[config.mk]
export PLATFORM = ihp-sg13g2
export DESIGN_NAME = bus_arbiter
export DESIGN_NICKNAME = d
export VERILOG_FILES = /design/src/rtl/bus_pkg.sv /design/src/rtl/bus_lane_formatter.sv /design/src/rtl/bus_arbiter.sv
export SDC_FILE = /design/constraint.sdc
export NUM_CORES = 1
export LEC_CHECK = 0
export BUFFER_PORTS_ARGS = -buffer_cell sg13g2_buf_2
export CAP_MARGIN = 10
export CORE_MARGIN = 22
export CORE_UTILIZATION = 35
export DETAILED_ROUTE_END_ITERATION = 7
export GPL_TIMING_DRIVEN = 1
export PLACE_DENSITY_LB_ADDON = 0.2
export REMOVE_ABC_BUFFERS = 1
export SLEW_MARGIN = 20
export SYNTH_ARGS = -nofsm -noshare
export SYNTH_HDL_FRONTEND = slang
export SYNTH_SLANG_ARGS = --single-unit
[constraint.sdc]
create_clock -name clk -period 5.1 [get_ports clk]
set_input_delay 1.02 -clock clk [delete_from_list [all_inputs] [get_ports clk]]
set_output_delay 1.02 -clock clk [all_outputs]
set_load 0.02 [all_outputs]
[src/rtl/bus_pkg.sv]
// Shared definitions for the bus arbiter: FSM state encoding, mem_size codes
// and the alignment rule used by both the arbiter and the lane formatter.
package bus_pkg;

  localparam int unsigned WORD_W = 32;
  localparam int unsigned STRB_W = WORD_W / 8;

  typedef enum logic [1:0] {
    ST_IDLE  = 2'd0,
    ST_FETCH = 2'd1,
    ST_MEM   = 2'd2,
    ST_RESP  = 2'd3
  } state_t;

  localparam logic [1:0] SIZE_BYTE = 2'd0;
  localparam logic [1:0] SIZE_HALF = 2'd1;
  localparam logic [1:0] SIZE_WORD = 2'd2;

  // Size code 3 falls into the word rule.
  function automatic logic is_misaligned(input logic [1:0] size, input logic [1:0] addr_lo);
    case (size)
      SIZE_BYTE: return 1'b0;
      SIZE_HALF: return addr_lo[0];
      default:   return addr_lo != 2'b00;
    endcase
  endfunction

endpackage

[src/rtl/bus_lane_formatter.sv]
// Combinational byte-lane handling: write strobes, store data replication,
// load extraction with sign/zero extension, and the misalignment check.
module bus_lane_formatter
  import bus_pkg::*;
(
  input  logic [1:0]        size,
  input  logic [1:0]        addr_lo,
  input  logic              sign_ext,
  input  logic [WORD_W-1:0] store_data,
  input  logic [WORD_W-1:0] read_data,
  output logic [STRB_W-1:0] strobe,
  output logic [WORD_W-1:0] write_data,
  output logic [WORD_W-1:0] load_data,
  output logic              misaligned
);

  logic [WORD_W-1:0] shifted;

  always_comb begin
    shifted    = read_data >> {addr_lo, 3'b000};
    strobe     = 4'b1111;
    write_data = store_data;
    load_data  = shifted;
    case (size)
      SIZE_BYTE: begin
        strobe     = 4'b0001 << addr_lo;
        write_data = {4{store_data[7:0]}};
        load_data  = {{24{sign_ext & shifted[7]}}, shifted[7:0]};
      end
      SIZE_HALF: begin
        strobe     = 4'b0011 << {addr_lo[1], 1'b0};
        write_data = {2{store_data[15:0]}};
        load_data  = {{16{sign_ext & shifted[15]}}, shifted[15:0]};
      end
      default: ;
    endcase
  end

  assign misaligned = is_misaligned(size, addr_lo);

endmodule

[src/rtl/bus_arbiter.sv]
// Round-robin arbiter between instruction fetch and data access onto one
// external bus. Optional ext_ready timeout is enabled with BUS_TIMEOUT_EN.
module bus_arbiter
  import bus_pkg::*;
#(
  parameter int unsigned TIMEOUT_CYCLES = 255
) (
  input  logic        clk,
  input  logic        reset,
  input  logic        fetch_valid,
  input  logic [31:0] fetch_address,
  output logic        fetch_ready,
  output logic [31:0] fetch_data,
  input  logic        mem_load,
  input  logic        mem_store,
  input  logic [31:0] mem_address,
  input  logic [31:0] mem_store_data,
  input  logic [1:0]  mem_size,
  input  logic        mem_signed,
  output logic        mem_ready,
  output logic [31:0] mem_load_data,
  output logic        mem_misaligned,
  output logic        ext_valid,
  output logic        ext_instruction,
  input  logic        ext_ready,
  output logic [31:0] ext_address,
  output logic [31:0] ext_write_data,
  output logic [3:0]  ext_write_strobe,
  input  logic [31:0] ext_read_data,
  output logic        bus_error
);

  state_t      state;
  logic        last_fetch;
  logic        lat_fetch;
  logic        lat_write;
  logic        lat_signed;
  logic [1:0]  lat_size;
  logic [31:0] lat_addr;
  logic [31:0] lat_data;

  logic        mem_req;
  logic        grant_fetch;
  logic        grant_mem;
  logic [3:0]  fmt_strobe;
  logic [31:0] fmt_wdata;
  logic [31:0] fmt_load;
  logic        fmt_mis;

`ifdef BUS_TIMEOUT_EN
  logic [15:0] to_cnt;
`else
  logic unused_timeout;
  assign unused_timeout = ^16'(TIMEOUT_CYCLES);
`endif

  // On a tie the requester that did not win the previous grant goes first.
  assign mem_req     = mem_load | mem_store;
  assign grant_fetch = fetch_valid & (~mem_req | ~last_fetch);
  assign grant_mem   = mem_req & (~fetch_valid | last_fetch);

  bus_lane_formatter u_fmt (
    .size       (lat_size),
    .addr_lo    (lat_addr[1:0]),
    .sign_ext   (lat_signed),
    .store_data (lat_data),
    .read_data  (ext_read_data),
    .strobe     (fmt_strobe),
    .write_data (fmt_wdata),
    .load_data  (fmt_load),
    .misaligned (fmt_mis)
  );

  assign ext_instruction  = lat_fetch;
  assign ext_address      = {lat_addr[31:2], 2'b00};
  assign ext_write_data   = fmt_wdata;
  assign ext_write_strobe = lat_write ? fmt_strobe : 4'b0000;

  always_ff @(posedge clk or posedge reset) begin
    if (reset) begin
      state          <= ST_IDLE;
      last_fetch     <= 1'b1;
      lat_fetch      <= 1'b0;
      lat_write      <= 1'b0;
      lat_signed     <= 1'b0;
      lat_size       <= 2'd0;
      lat_addr       <= '0;
      lat_data       <= '0;
      ext_valid      <= 1'b0;
      fetch_ready    <= 1'b0;
      fetch_data     <= '0;
      mem_ready      <= 1'b0;
      mem_load_data  <= '0;
      mem_misaligned <= 1'b0;
      bus_error      <= 1'b0;
`ifdef BUS_TIMEOUT_EN
      to_cnt         <= '0;
`endif
    end else begin
      fetch_ready    <= 1'b0;
      mem_ready      <= 1'b0;
      mem_misaligned <= 1'b0;
      bus_error      <= 1'b0;
      case (state)
        ST_IDLE: begin
`ifdef BUS_TIMEOUT_EN
          to_cnt <= '0;
`endif
          if (grant_fetch) begin
            state      <= ST_FETCH;
            last_fetch <= 1'b1;
            lat_fetch  <= 1'b1;
            lat_write  <= 1'b0;
            lat_signed <= 1'b0;
            lat_size   <= SIZE_WORD;
            lat_addr   <= fetch_address;
            lat_data   <= '0;
            ext_valid  <= 1'b1;
          end else if (grant_mem) begin
            state      <= ST_MEM;
            last_fetch <= 1'b0;
            lat_fetch  <= 1'b0;
            lat_write  <= mem_store;
            lat_signed <= mem_signed;
            lat_size   <= mem_size;
            lat_addr   <= mem_address;
            lat_data   <= mem_store_data;
            // A misaligned access never reaches the bus.
            ext_valid  <= ~is_misaligned(mem_size, mem_address[1:0]);
          end
        end
        ST_FETCH, ST_MEM: begin
          if (!lat_fetch && fmt_mis) begin
            state          <= ST_RESP;
            ext_valid      <= 1'b0;
            mem_ready      <= 1'b1;
            mem_misaligned <= 1'b1;
            mem_load_data  <= '0;
          end else if (ext_ready) begin
            state     <= ST_RESP;
            ext_valid <= 1'b0;
            if (lat_fetch) begin
              fetch_ready <= 1'b1;
              fetch_data  <= ext_read_data;
            end else begin
              mem_ready     <= 1'b1;
              mem_load_data <= fmt_load;
            end
          end
`ifdef BUS_TIMEOUT_EN
          else if (to_cnt == 16'(TIMEOUT_CYCLES - 1)) begin
            state     <= ST_RESP;
            ext_valid <= 1'b0;
            bus_error <= 1'b1;
            if (lat_fetch) begin
              fetch_ready <= 1'b1;
              fetch_data  <= '0;
            end else begin
              mem_ready     <= 1'b1;
              mem_load_data <= '0;
            end
          end else begin
            to_cnt <= to_cnt + 16'd1;
          end
`endif
        end
        ST_RESP: state <= ST_IDLE;
        default: state <= ST_IDLE;
      endcase
    end
  end

endmodule

[ihp-sg13g2_excerpts/config.mk]
# From ihp-sg13g2/config.mk (excerpt)
# A value set with ?= is a default, which the design's own settings replace.
export DONT_USE_CELLS += \
sg13g2_lgcp_1 \
sg13g2_sighold \
sg13g2_slgcp_1 \
sg13g2_dfrbp_2
export IO_PLACER_V ?= Metal2
export IO_PLACER_H ?= Metal3
export CORE_MARGIN ?= 17.5
export PLACE_DENSITY ?= 0.65
export MIN_ROUTING_LAYER    ?= Metal2
export MAX_ROUTING_LAYER    ?= Metal5
[ihp-sg13g2_excerpts/tech.lef]
# From ihp-sg13g2/lef/sg13g2_tech.lef (excerpt)
LAYER Metal1
  TYPE ROUTING ;
  DIRECTION HORIZONTAL ;
  PITCH 0.42 ;
  WIDTH 0.16 ;
END Metal1
LAYER Metal2
  TYPE ROUTING ;
  DIRECTION VERTICAL ;
  PITCH 0.48 ;
  WIDTH 0.20 ;
END Metal2
LAYER Metal3
  TYPE ROUTING ;
  DIRECTION HORIZONTAL ;
  PITCH 0.42 ;
  WIDTH 0.20 ;
END Metal3
LAYER Metal4
  TYPE ROUTING ;
  DIRECTION VERTICAL ;
  PITCH 0.48 ;
  WIDTH 0.20 ;
END Metal4
LAYER Metal5
  TYPE ROUTING ;
  DIRECTION HORIZONTAL ;
  PITCH 0.42 ;
  WIDTH 0.20 ;
END Metal5
# From ihp-sg13g2/lef/sg13g2_stdcell.lef (excerpt)
SITE CoreSite
  CLASS CORE ;
  SIZE 0.48 BY 3.78 ;
END CoreSite
[ihp-sg13g2_excerpts/setRC.tcl]
# From ihp-sg13g2/setRC.tcl (excerpt)
# kohm/um and pF/um, for estimates until the routed wires are extracted.
set_layer_rc -layer Metal2 -resistance 2.53519E-03 -capacitance 1.69121E-04
set_layer_rc -layer Metal3 -resistance 1.54329E-03 -capacitance 1.82832E-04
set_layer_rc -layer Metal4 -resistance 6.31424E-04 -capacitance 1.66454E-04
set_layer_rc -layer Metal5 -resistance 6.84051E-04 -capacitance 8.57431E-05
set_wire_rc -signal -resistance 2.07259E-03 -capacitance 1.73072E-04
set_wire_rc -clock -resistance 2.48603E-03 -capacitance 1.44812E-04
[ihp-sg13g2_excerpts/cells.lib]
/* An excerpt, not the whole library; the values are those that the flow read. It holds, for a
   selection of cell families, the type with the most total area after synthesis of the first run.
   It also covers part of the worst setup path after layout of the first run. Delay tables are given
   for some arcs of that path, cut to the rows and columns near its slews and loads. Of an arc's
   conditions, only those that set its delay on the path are kept. The other tables are samples, cut
   to their first index points. Everything else is left out. */
/* ihp-sg13g2/lib/sg13g2_stdcell_typ_1p20V_25C.lib */
library (sg13g2_stdcell_typ_1p20V_25C) {
  delay_model : table_lookup;
  capacitive_load_unit (1,pf);
  leakage_power_unit : "1pW";
  time_unit : "1ns";
  voltage_unit : "1V";
  nom_temperature : 25;
  nom_voltage : 1.2;
  operating_conditions (sg13g2_stdcell_typ_1p20V_25C) {
    process : 1;
    temperature : 25;
    voltage : 1.2;
  }
  power_lut_template (POWER_7x7ds1) {
    variable_1 : input_transition_time;
    variable_2 : total_output_net_capacitance;
  }
  lu_table_template (TIMING_DELAY_7x7ds1) {
    variable_1 : input_net_transition;
    variable_2 : total_output_net_capacitance;
  }
  power_lut_template (passive_POWER_7x1ds1) {
    variable_1 : input_transition_time;
  }
  cell (sg13g2_buf_1) {
    area : 7.2576;
    cell_leakage_power : 110.317;
    pin (X) {
      direction : "output";
      function : "A";
      timing () {
        related_pin : "A";
        timing_sense : positive_unate;
        timing_type : combinational;
        cell_rise (TIMING_DELAY_7x7ds1) {
          index_1 ("0.0966, 0.174, 0.3294");
          index_2 ("0.001, 0.0234, 0.039, 0.0648");
          values ( \
            "0.0829743, 0.149228, 0.192875, 0.26469", \
            "0.103788, 0.170779, 0.214343, 0.286279", \
            "0.132908, 0.202704, 0.246186, 0.317797" \
          );
        }
      }
    }
    pin (A) {
      direction : "input";
      capacitance : 0.00226339;
      rise_capacitance : 0.00229273;
      fall_capacitance : 0.00223405;
    }
  }
  cell (sg13g2_buf_2) {
    area : 9.072;
    pin (X) {
      direction : "output";
      function : "A";
      timing () {
        related_pin : "A";
        timing_sense : positive_unate;
        timing_type : combinational;
        cell_fall (TIMING_DELAY_7x7ds1) {
          index_1 ("0.0186, 0.0966");
          index_2 ("0.001, 0.0468");
          values ( \
            "0.0610477, 0.122568", \
            "0.0973287, 0.160149" \
          );
        }
      }
    }
    pin (A) {
      direction : "input";
      capacitance : 0.00261926;
      rise_capacitance : 0.002663;
      fall_capacitance : 0.00257552;
    }
  }
  cell (sg13g2_dfrbpq_1) {
    area : 48.9888;
    cell_leakage_power : 510.516;
    pin (Q) {
      direction : "output";
      function : "IQ";
      timing () {
        related_pin : "CLK";
        timing_sense : non_unate;
        timing_type : rising_edge;
        cell_rise (TIMING_DELAY_7x7ds1) {
          index_1 ("0.0186, 0.0966");
          index_2 ("0.039, 0.0648");
          values ( \
            "0.264872, 0.336742", \
            "0.303134, 0.374646" \
          );
        }
      }
    }
    pin (CLK) {
      direction : "input";
      capacitance : 0.00276968;
      rise_capacitance : 0.00296935;
      fall_capacitance : 0.00253673;
      internal_power () {
        rise_power (passive_POWER_7x1ds1) {
          index_1 ("0.0186, 0.0966, 0.174");
          values ( \
            "0.0110468, 0.0106605, 0.0106869" \
          );
        }
      }
    }
    pin (D) {
      direction : "input";
      capacitance : 0.00141962;
      rise_capacitance : 0.00140953;
      fall_capacitance : 0.00142972;
    }
    pin (RESET_B) {
      direction : "input";
      capacitance : 0.00508666;
      rise_capacitance : 0.00509659;
      fall_capacitance : 0.00507838;
    }
    ff (IQ,IQN) {
      clear : "RESET_B'";
      clocked_on : "CLK";
      next_state : "D";
    }
  }
  cell (sg13g2_mux2_1) {
    area : 18.144;
    cell_leakage_power : 246.339;
    pin (X) {
      direction : "output";
      function : "(!S*A0)+(S*A1)";
      timing () {
        related_pin : "S";
        timing_sense : negative_unate;
        timing_type : combinational;
        when : "(A0 * !A1)";
        cell_fall (TIMING_DELAY_7x7ds1) {
          index_1 ("0.0966, 0.174");
          index_2 ("0.001, 0.0234");
          values ( \
            "0.171992, 0.237997", \
            "0.193266, 0.259153" \
          );
        }
      }
      internal_power () {
        related_pin : "S";
        rise_power (POWER_7x7ds1) {
          index_1 ("0.0186, 0.0966");
          index_2 ("0.001, 0.0234");
          values ( \
            "0.00907677, 0.00945737", \
            "0.00898543, 0.00934673" \
          );
        }
      }
    }
    pin (A0) {
      direction : "input";
      capacitance : 0.00278055;
      rise_capacitance : 0.00282301;
      fall_capacitance : 0.00273808;
    }
    pin (A1) {
      direction : "input";
      capacitance : 0.00288461;
      rise_capacitance : 0.0029269;
      fall_capacitance : 0.00284232;
    }
    pin (S) {
      direction : "input";
      capacitance : 0.00505031;
      rise_capacitance : 0.00509659;
      fall_capacitance : 0.00500403;
    }
  }
  cell (sg13g2_nand2_1) {
    area : 7.2576;
    cell_leakage_power : 81.2456;
    pin (Y) {
      direction : "output";
      function : "!(A*B)";
    }
    pin (A) {
      direction : "input";
      capacitance : 0.00288593;
      rise_capacitance : 0.00292764;
      fall_capacitance : 0.00284422;
    }
    pin (B) {
      direction : "input";
      capacitance : 0.00297812;
      rise_capacitance : 0.00309603;
      fall_capacitance : 0.0028602;
    }
  }
  cell (sg13g2_o21ai_1) {
    area : 9.072;
    cell_leakage_power : 126.64;
    pin (Y) {
      direction : "output";
      function : "!((A1+A2)*B1)";
    }
    pin (A1) {
      direction : "input";
      capacitance : 0.00337155;
      rise_capacitance : 0.00346418;
      fall_capacitance : 0.00327892;
    }
    pin (A2) {
      direction : "input";
      capacitance : 0.0033406;
      rise_capacitance : 0.00352754;
      fall_capacitance : 0.00315366;
    }
    pin (B1) {
      direction : "input";
      capacitance : 0.00320963;
      rise_capacitance : 0.00329962;
      fall_capacitance : 0.00311964;
    }
  }
}
# Yosys cells after proc, flatten, opt, wreduce, memory -nomap -nowiden
# Cells that the tools add are included.
# classes
eq_ne	8
shifts	3
n_mux	44
bitwise	12
n_reduce_logical	16
# ops
cell	n
2-to-1 mux 32 bit	7
case mux 32 bit (2 select lines)	2
>> shifter 32 x 5 -> 32 bit	1
2-to-1 mux 1 bit	23
2-to-1 mux 2 bit	6
nonzero test 2 bit	5
case mux 4 bit (2 select lines)	1
equality test 2 x 1 -> 1 bit (second input constant)	3
logical NOT 2 bit	3
!= test 3 bit (second input constant)	2
case mux 1 bit (2 select lines)	3
case mux 2 bit (3 select lines)	1
AND reduction 3 bit	2
inverter 1 bit	5
AND 1 bit	4
equality test 2 bit (second input constant)	2
2-to-1 mux 4 bit	1
AND reduction 2 bit	2
AND reduction 4 bit	1
<< shifter 1 x 2 -> 4 bit (first input constant)	1
<< shifter 2 x 2 -> 4 bit (first input constant)	1
bitwise OR 1 bit	3
!= test 2 x 1 -> 1 bit (second input constant)	1
OR reduction 2 bit	1
2 further kinds	2
# totals
ff_bits	140
inputBits	137
output_inout_bits	138
elab_cells	97

# Logic depth before layout (Yosys ltp)
# Gate-level depths: netlist of the first run.
# depth
depth_word	10
mapped_depth	8
ltp_nobuf	4

# Hierarchy
# From an unflattened synthesis of the first run, not the netlist that was laid out.
# hier_totals
hier_cells	790
hier_area_um2	13322.8
# modules_own_cells
mod	instances	cells_each	area_each_um2	seq_area_each_um2
bus_arbiter	1	612	11345.3	6858.4
bus_lane_formatter	1	178	1977.4	0.0

# Worst setup path before layout of the first run
# Ideal clock, no wire load.
# synth_path
path_type	flip-flop to output port
startpoint	reg lat_addr[1]
endpoint	out ext_write_strobe[2]
arrival_ps	950
t_required_ps	4080
setup_slack_ps	3130
stages_incl_launch_ff	6
path_cell_list	dfrbpq_1 > buf_2 > buf_1 > buf_1 > a21oi_1 > nor2_1
# synth_via
elab_chain_cells	3
elab_cells_between_ends	4
classes_between	2 x shift; 2 x mux
# synth_rtl
item	line_no	rtl
start: declaration	bus_arbiter.sv:39	logic [31:0] lat_addr;
start signal: assignment	bus_arbiter.sv:116	lat_addr <= fetch_address;
start signal: assignment	bus_arbiter.sv:126	lat_addr <= mem_address;
<< shifter 2 x 2 -> 4 bit or << shifter 1 x 2 -> 4 bit (tied branches)	bus_lane_formatter.sv:31, bus_lane_formatter.sv:26	
case mux 4 bit (2 select lines) *	bus_lane_formatter.sv:24	case (size)
2-to-1 mux 4 bit *	bus_arbiter.sv:77	assign ext_write_strobe = lat_write ? fmt_strobe : 4'b0000;
end: declaration	bus_arbiter.sv:28	output logic [3:0] ext_write_strobe,
# Every way passes the cells marked *; elsewhere a longest branch is shown, timed or not.

# Final worst setup path of the first run
# layout_path
startpoint	reg lat_size[1]
endpoint	out ext_write_data[18]
# layout_via
elab_chain_cells	2
elab_cells_between_ends	3
classes_between	1 x eq/ne; 1 x mux; 1 x reduce/logical
# layout_rtl
item	line_no	rtl
start: declaration	bus_arbiter.sv:38	logic [1:0] lat_size;
start signal: assignment	bus_arbiter.sv:125	lat_size <= mem_size;
equality test 2 x 1 -> 1 bit or logical NOT 2 bit (tied branches)	bus_lane_formatter.sv:24	
case mux 32 bit (2 select lines) *	bus_lane_formatter.sv:24	
end: declaration	bus_arbiter.sv:27	output logic [31:0] ext_write_data,
# Marked as above.

# Cells and area after synthesis of the first run, for the excerpt's cell types
# synth_cell_usage
cell	n	area_um2
dfrbpq_1	140	6858.4
mux2_1	151	2739.7
o21ai_1	75	680.4
buf_1	72	522.5
nand2_1	66	479.0
buf_2	12	108.9
other types (22)	164	1449.7
total	680	12838.7

# Slew, load and delay along the final worst setup path of the first run
# With extracted wires. A load is pins plus wire; the timer also models wire resistance, so a delay can differ from the table's value at that load.
# layout_path_start
path_type	flip-flop to output port
launch_clk_at_ns	0.3709
# layout_arcs
cell	pins	edge_in_out	input_wire_delay_ns	input_slew_ns	load_cap_pF	cell_delay_ns	t_out_ns
dfrbpq_1	CLK to Q	rise to rise	0.0000	0.0266	0.0420	0.2769	0.6478
buf_1	A to X	rise to rise	0.0003	0.1753	0.0332	0.1980	0.8460
buf_1	A to X	rise to rise	0.0003	0.1412	0.0432	0.2165	1.0628
buf_1	A to X	rise to rise	0.0011	0.1813	0.0293	0.1884	1.2524
mux2_1	S to X	rise to fall	0.0004	0.1258	0.0040	0.1887	1.4416
buf_2	A to X	fall to fall	0.0000	0.0384	0.0271	0.1052	1.5468
# layout_capture
arrival_ns	1.5473
t_required_ns	4.0800
setup_slack_ns	2.5327

==> results of run 1 <==
-- Yosys cell counts (all sizes together) --
cell type and count:
a21oi 32, or2 5, nand2 67, or4 1, nor3 1, a221oi 1, o21ai 75, xor2 1
nor2 14, nand3 17, tielo 1, dfrbpq 140, inv 47, mux2 151, and3 3, nand4 1
a22oi 1, and4 2, nor2b 15, nand2b 4, a21o 11, buf 87, and2 2, mux4 1
-- power by group through the flow --
stage	clock network, uW	registers, uW	logic (uW)
after global routing	1420	2450	2070
after CTS	1360	2410	1930
after floorplan	0	2630	980
final	1340	2400	1900
after global placement	0	2420	1920
after detailed placement	0	2410	1930
-- layout make-up --
class	count	area, um2	share of cell area (%)
sequential	140	6858	41.04
multi-input combinational	405	5011	29.99
timing repair buffer	345	2996	17.92
clock buffer	49	1504	9.000
inverter	47	255.8	1.531
clock inverter	12	65.32	0.3908
tie	3	21.77	0.1303
-- path summary, 6_finish.rpt --
kind	end	slack, ns	cells after the start
max	ext_write_data[18]	2.53	5
min	lat_data[16]$_DFFE_PP0P_	0.30	2
max reg2reg	mem_load_data[30]$_DFFE_PP0P_	3.33	8
min reg2reg	lat_data[16]$_DFFE_PP0P_	0.30	2
max in group asynchronous	lat_addr[0]$_DFFE_PP0P_	3.11	6
min in group asynchronous	lat_addr[14]$_DFFE_PP0P_	0.95	2
-- worst max-delay path, stage by stage, from the launching register on --
cell,delay (ns)
dfrbpq_1,0.28
buf_1,0.20
buf_1,0.22
buf_1,0.19
mux2_1,0.19
buf_2,0.11
-- kinds of logic (layout without fill, tap and decap cells) --
logic type | Yosys count | after routing | share of synthesized area, %
other cells | 1 | 3 | 0.05653
flops | 140 | 140 | 53.42
xor+xnor | 1 | 1 | 0.1131
compound gates | 120 | 120 | 8.847
simple gates | 132 | 132 | 8.437
mux | 152 | 152 | 21.64
buf+inv | 134 | 453 | 7.490
-- per-layer routing --
layer | global-route usage, % | vias to the layer above | share of wire [%]
Metal5 | 0 | - | 0
Metal4 | 0 | 0 | 0.43
Metal3 | 15.00 | 28 | 54
Metal2 | 16.41 | 2573 | 46
Metal1 | - | 2999 | -
-- registers in the layout, indices dropped and copies added, names as in the netlist, 2 cells and up --
signal	flops
fetch_data	32
lat_addr	32
lat_data	32
lat_size	2
mem_load_data	32
state	2
-- placed cells by master (no fill, tap or decap), drive strengths merged, types with 2 or more instances in the layout --
master and n:
a21o 11, and4 2, o21ai 75, or2 5
and3 3, nor2b 15, mux2 151, nor2 14
and2 2, buf 394, inv 59, nand2b 4
dfrbpq 140, a21oi 32, nand3 17, nand2 67
tielo 3
-- metrics by stage --
stage | utilization (%) | cells | area (um2) | setup slack (ns) | hold slack [ns]
2_1_floorplan | - | 595 | 12150 | 1.483 | 0.2763
3_3_place_gp | 41.94 | 940 | 15140 | 2.766 | 0.2865
3_5_place_dp | 41.94 | 940 | 15140 | 2.752 | 0.2862
4_1_cts | 46.29 | 1001 | 16710 | 2.497 | 0.2947
5_1_grt | 46.29 | 1001 | 16710 | 2.423 | 0.3119
6_report | 46.29 | 1001 | 16710 | 2.533 | 0.2976
==> summary.txt, run 1 <==
Clocking
  • Skew-Pair Late Insertion Delay: roughly 0.37 ns
  • CTS HTree Levels: 5
  • Root buf cell: buf_8
  • Number of hold buffers added after CTS: 0
  • Max Buffers Root-to-Sink: 3
  • Post-CTS sizing: 0
  • Total CTS buffers: about 50
  • Worst-path clk slew: around 0.030 ns
  • Post-CTS Setup Inserts: 0
  • CTS Sinks: between 100 and 150
  • CTS tree: built

Pwr
  • Design Power: roughly 5600 uW
  • Internal power: between 4000 and 5000 uW
  • Pwr dens: between 300 and 400 nW/um2
  • Comb pwr share: roughly a third
  • Flop pwr share: between 40% and 50%
  • Clock power frac: a little under a quarter
  • Switch share: just under 30%
  • VDD IR max: around 4 mV
  • P_sw: 1627 uW
  • Leakage: 1.323 uW

Floorplanning
  • Core area: between 30000 and 40000 um2
  • FP Rows: 50
  • Die width: ~240 um
  • # Taps: 0
  • Initial Util: a little over a third
  • IO Pins: 275
  • Die area: 55470 um2
  • Die height: between 200 and 250 um

Timing
  • Slew @ Worst Pin: 0.3397 ns
  • Final worst-path cycle share: between 50% and 60%
  • Final Skew: between 0.009 and 0.01 ns
  • Minimum period implied by the final worst setup slack: 2.567 ns
  • Max-fanout violation count: 1
  • Setup violators final: 0
  • Maximum clock frequency: around 390 MHz
  • Final Hold Vio Count: 0
  • Worst rel slew slack: 86.45%
  • Final slew viol count: 0
  • Setup tns final: 0 ns
  • RSZ-0062 raised after global routing: false

Synthesis
  • Top cells by area, synth: dfrbpq_1, mux2_1, o21ai_1
  • Sequential cell area fraction in the yosys report: between 50% and 60%
  • Synth warn: 1
  • Area share of the largest cell type after synthesis: a little over half
  • Cell count after synthesis: 680
  • Number of synthesized register bits: between 100 and 150
  • Yosys top cell by area: dfrbpq_1
  • Synth Cell Area: roughly 13000 um2
  • Syn Area/Cell: approximately 19 um2
  • Yosys cell types: 28

Drt
  • Via Count: 5600
  • TritonRoute pass-1 iters: 4
  • WL final: 33.01 mm
  • Residual DRC count: 0
  • WL Metal2: between 15 and 20 mm
  • Antenna-violating nets left: 0
  • Vias per inst: 5.594
  • Routed WL per cell: between 30 and 40 um
  • Routed wl Metal4: around 140 um
  • DRT iter0 DRCs: about 200
  • Metal3 Wirelength: roughly 18 mm

Global route
  • First-pass GRT wire length: between 40 and 50 mm
  • Largest net degree at the start of global routing: 17
  • Vias in the first global route: 6389
  • GRT Total Usage: 7.837%
  • Total gr overflow: 0
  • Antenna violations before repair: 0

Setup path
  • Critical Path Start Type: flop
  • CP arrival: between 1.5 and 2 ns
  • Critical path fanouts, max: 8
  • Critical R2R Launch: lat_size[0]$_DFFE_PP0P_
  • CP Capture Type: output pin
  • Critical Path RT: around 4.1 ns
  • Crit Path Category: reg2out
  • Crit path from: lat_size[1]$_DFFE_PP0P_

Placed design
  • PortBufs: between 200 and 300
  • Post-detail-place hpwl: around 27 mm
  • GPL Wtd Cong: around 0.62

Run status
  • Failing checks: max-fanout violations
  • Status: complete, but fails checks

Worst hold path
  • Worst min path class: reg2reg
  • Min-delay src: lat_data[16]$_DFFE_PP0P_

Cells and area
  • Antenna diodes: 0
  • Final Net Count: 1128
  • Fraction of layout cells with a size suffix above 1: around a third
  • Fillers: 2172
  • Syn-to-layout area delta: 30.17%

Job
  • Maxcap violations: 0
(Power assumes the default switching activity.)
==> run 2: changes to the inputs <==
ABC_AREA = 1   (was not set)
clock period = 2.3 ns   (was 5.1 ns; I/O delays follow)
==> summary.txt, run 2 <==
Synthesis
  • Sequential cell area fraction in the yosys report: 53.12% (-0.30 points)
  • Synth cell count leaders: nand2_1, dfrbpq_1, inv_1
  • Synth Cell Area: 12910 um2 (+0.58%)
  • Cell count after synthesis: 863 (+27%)
  • Top cells by area, synth: dfrbpq_1, nand2_1, o21ai_1
  • Number of synthesized register bits: 140 (unchanged)
  • Syn Area/Cell: 14.96 um2 (-21%)
  • Synth warn: 1 (unchanged)
  • Most used DFF post-synth: dfrbpq_1
  • Most common cell in the synthesized netlist: nand2_1
  • Yosys cell types: 25 (-11%)
  • Yosys top cell by area: dfrbpq_1
  • Area share of the largest cell type after synthesis: 53.12% (-0.30 points)

Clocking
  • Skew-Pair Late Insertion Delay: 0.37 ns (about the same)
  • Max Buffers Root-to-Sink: 3 (unchanged)
  • CTS tree: built
  • Number of hold buffers added after CTS: 0 (unchanged)
  • Post-CTS Setup Inserts: 0 (unchanged)
  • Total CTS buffers: 49 (unchanged)
  • CTS Sinks: 140 (unchanged)
  • CTS HTree Levels: 5 (unchanged)
  • Worst-path clk slew: 0.03 ns (about the same)
  • Post-CTS sizing: 0 (unchanged)
  • Root buf cell: buf_8

Drt
  • DRT iter0 DRCs: 253 (+23%)
  • Routed WL per cell: 29.14 um (-12%)
  • TritonRoute pass-1 iters: 4 (unchanged)
  • Residual DRC count: 0 (unchanged)
  • Vias per inst: 5.385 (-3.7%)
  • WL final: 34.97 mm (+5.9%)
  • Antenna-violating nets left: 0 (unchanged)
  • Via Count: 6462 (+15%)

Timing
  • Final Hold Vio Count: 0 (unchanged)
  • Maximum clock frequency: roughly 530 MHz
  • Slew @ Worst Pin: 0.4838 ns (+0.1441 ns)
  • RSZ-0062 raised after global routing: false
  • Final worst-path cycle share: 82.50%
  • Final Skew: 0.007438 ns (-0.002526 ns)
  • Max-fanout violation count: 1 (unchanged)
  • Setup violators final: 0 (unchanged)
  • Minimum period implied by the final worst setup slack: roughly 1.9 ns
  • Setup tns final: 0 ns (unchanged)
  • Final slew viol count: 0 (unchanged)
  • Worst rel slew slack: 80.71% (-5.7 points)

Pwr
  • Pwr dens: 731.1 nW/um2 (+120%)
  • Switch share: 30.99% (+2.2 points)
  • VDD IR max: 52.38 mV (+1200%)
  • Comb pwr share: 32.5% (-1.2 points)
  • P_sw: 3791 uW (+130%)
  • Leakage: 1.316 uW (-0.50%)
  • Clock power frac: 24.4% (+0.7 points)
  • Internal power: 8440 uW (+110%)
  • Flop pwr share: 43.2% (+0.6 points)

Job
  • Maxcap violations: 0 (unchanged)

Global route
  • GRT Total Usage: 8.238% (+0.40 points)
  • First-pass GRT wire length: 51.12 mm (+6.6%)
  • Largest net degree at the start of global routing: 17 (unchanged)
  • Vias in the first global route: 7117 (+11%)
  • Antenna violations before repair: 0 (unchanged)
  • Total gr overflow: 0 (unchanged)

Placed design
  • GPL Wtd Cong: 0.6134 (-1.8%)
  • PortBufs: 271 (unchanged)
  • Post-detail-place hpwl: 28.56 mm (+6.4%)
  • Placed Area: 15160 um2 (+0.12%)

Floorplanning
  • Core area: 36290 um2 (+0.50%)
  • # Taps: 0 (unchanged)
  • IO Pins: 275 (unchanged)
  • Die height: 236.1 um (+0.24%)
  • FP Rows: 50 (unchanged)
  • Initial Util: 35.59% (about the same)
  • Die width: 236.1 um (+0.24%)
  • Die area: 55730 um2 (+0.47%)

Setup path
  • CP bufs+invs: 4 (unchanged)
  • CP Capture Type: output pin
  • Critical Path Start Type: flop
  • Crit Path Category: reg2out
  • Critical path fanouts, max: 8 (unchanged)
  • Critical Path RT: 1.84 ns (-2.24 ns)
  • Delay-heaviest family, CP: buffers and inverters
  • Slowest stage delay, CP: 0.28 ns (about the same)
  • Worst path cell trace: buf_2 > inv_2 > nand2_1 > inv_1 > nand2_1 > nand3_1 > buf_2
  • CP arrival: 1.44 ns (-0.11 ns)
  • Critical Path Slowest Stage Cell: dfrbpq_1

Run status
  • Failing checks: max-fanout violations
  • Status: complete, but fails checks

Cells and area
  • Commonest non-fill, non-tap cell in the layout: buf_2
  • Post-Layout Inst Area: 16730 um2 (+0.11%)
  • Fraction of layout cells with a size suffix above 1: 28.00% (-4.1 points)
  • Final Net Count: 1327 (+18%)
  • Syn-to-layout area delta: 29.56%
  • Most frequent cells in the layout: buf_2, nand2_1, dfrbpq_1
  • Antenna diodes: 0 (unchanged)

Worst hold path
  • Worst min path class: in2reg
==> run 2: area by class of cell <==
cell class / instances / area, um2
fillers: 2280 / 19560
tie cells: 3 / 21.77
clock inverters: 12 / 65.32
multi-input cells: 527 / 4556
flip-flops and latches: 140 / 6858
inverters: 103 / 573.4
repair buffers: 366 / 3152
clock buffers: 49 / 1504
==> run 2: logic make-up (layout without fill, tap and decap cells) <==
family          after synthesis  count (layout)  share of synthesized area [%]
compound gates              181             181                          13.37
simple gates                328             328                          19.38
mux                          18              18                          2.529
buf+inv                     195             530                          11.55
other cells                   1               3                        0.05621
flops                       140             140                          53.12
==> run 2: per-layer routing <==
metal   GRT usage (%)  share of wire, %  vias to the layer above  wire, um
Metal2          17.84                47                     2888     16480
Metal4              0               1.2                        0       433
Metal5              0                 0                        -         0
Metal1              -                 -                     3500         -
Metal3          15.31                52                       74     18050
==> run 2: worst paths after layout <==
kind | slack, ns | startpoint | depth (start not counted) | end
max | 0.40 | lat_size[1]$_DFFE_PP0P_ | 7 | ext_write_data[28]
min | 0.26 | mem_store_data[5] | 3 | lat_data[5]$_DFFE_PP0P_
max reg2reg | 0.62 | lat_addr[0]$_DFFE_PP0P_ | 10 | mem_load_data[22]$_DFFE_PP0P_
min reg2reg | 0.29 | fetch_data[16]$_DFFE_PP0P_ | 2 | fetch_data[16]$_DFFE_PP0P_
max in group asynchronous | 1.19 | reset | 5 | lat_addr[9]$_DFFE_PP0P_
min in group asynchronous | 0.49 | reset | 2 | state[1]$_DFFE_PP0P_
==> run 2: worst register-to-register path: stages (launching register included) <==
cell,delay (ns)
dfrbpq_1,0.17
buf_1,0.15
buf_1,0.19
nor2_2,0.17
inv_2,0.12
nand3_1,0.08
nand3_1,0.31
buf_1,0.22
nand3_1,0.07
nand2_1,0.06
nand2_1,0.03
==> run 2: power by group through the flow <==
stage | registers (uW) | clock network [uW] | logic (uW)
global route | 5380 | 3140 | 4390
finish | 5280 | 2980 | 3970
detailed placement | 5300 | 0 | 4040
CTS | 5290 | 3010 | 4030
floorplan | 5760 | 0 | 1760
global placement | 5300 | 0 | 4000
==> run 2: metrics by stage <==
step	util, %	hold slack [ns]	worst slack (ns)	total power, uW	instances
6_report	46.11	0.2559	0.4026	12230	1200
5_1_grt	46.11	0.2287	0.2821	12910	1200
4_1_cts	46.11	0.2314	0.3589	12330	1200
3_5_place_dp	41.78	0.2820	0.5828	9335	1139
3_3_place_gp	41.78	0.2773	0.5709	9303	1139
2_1_floorplan	-	0.2765	-0.7571	7526	773
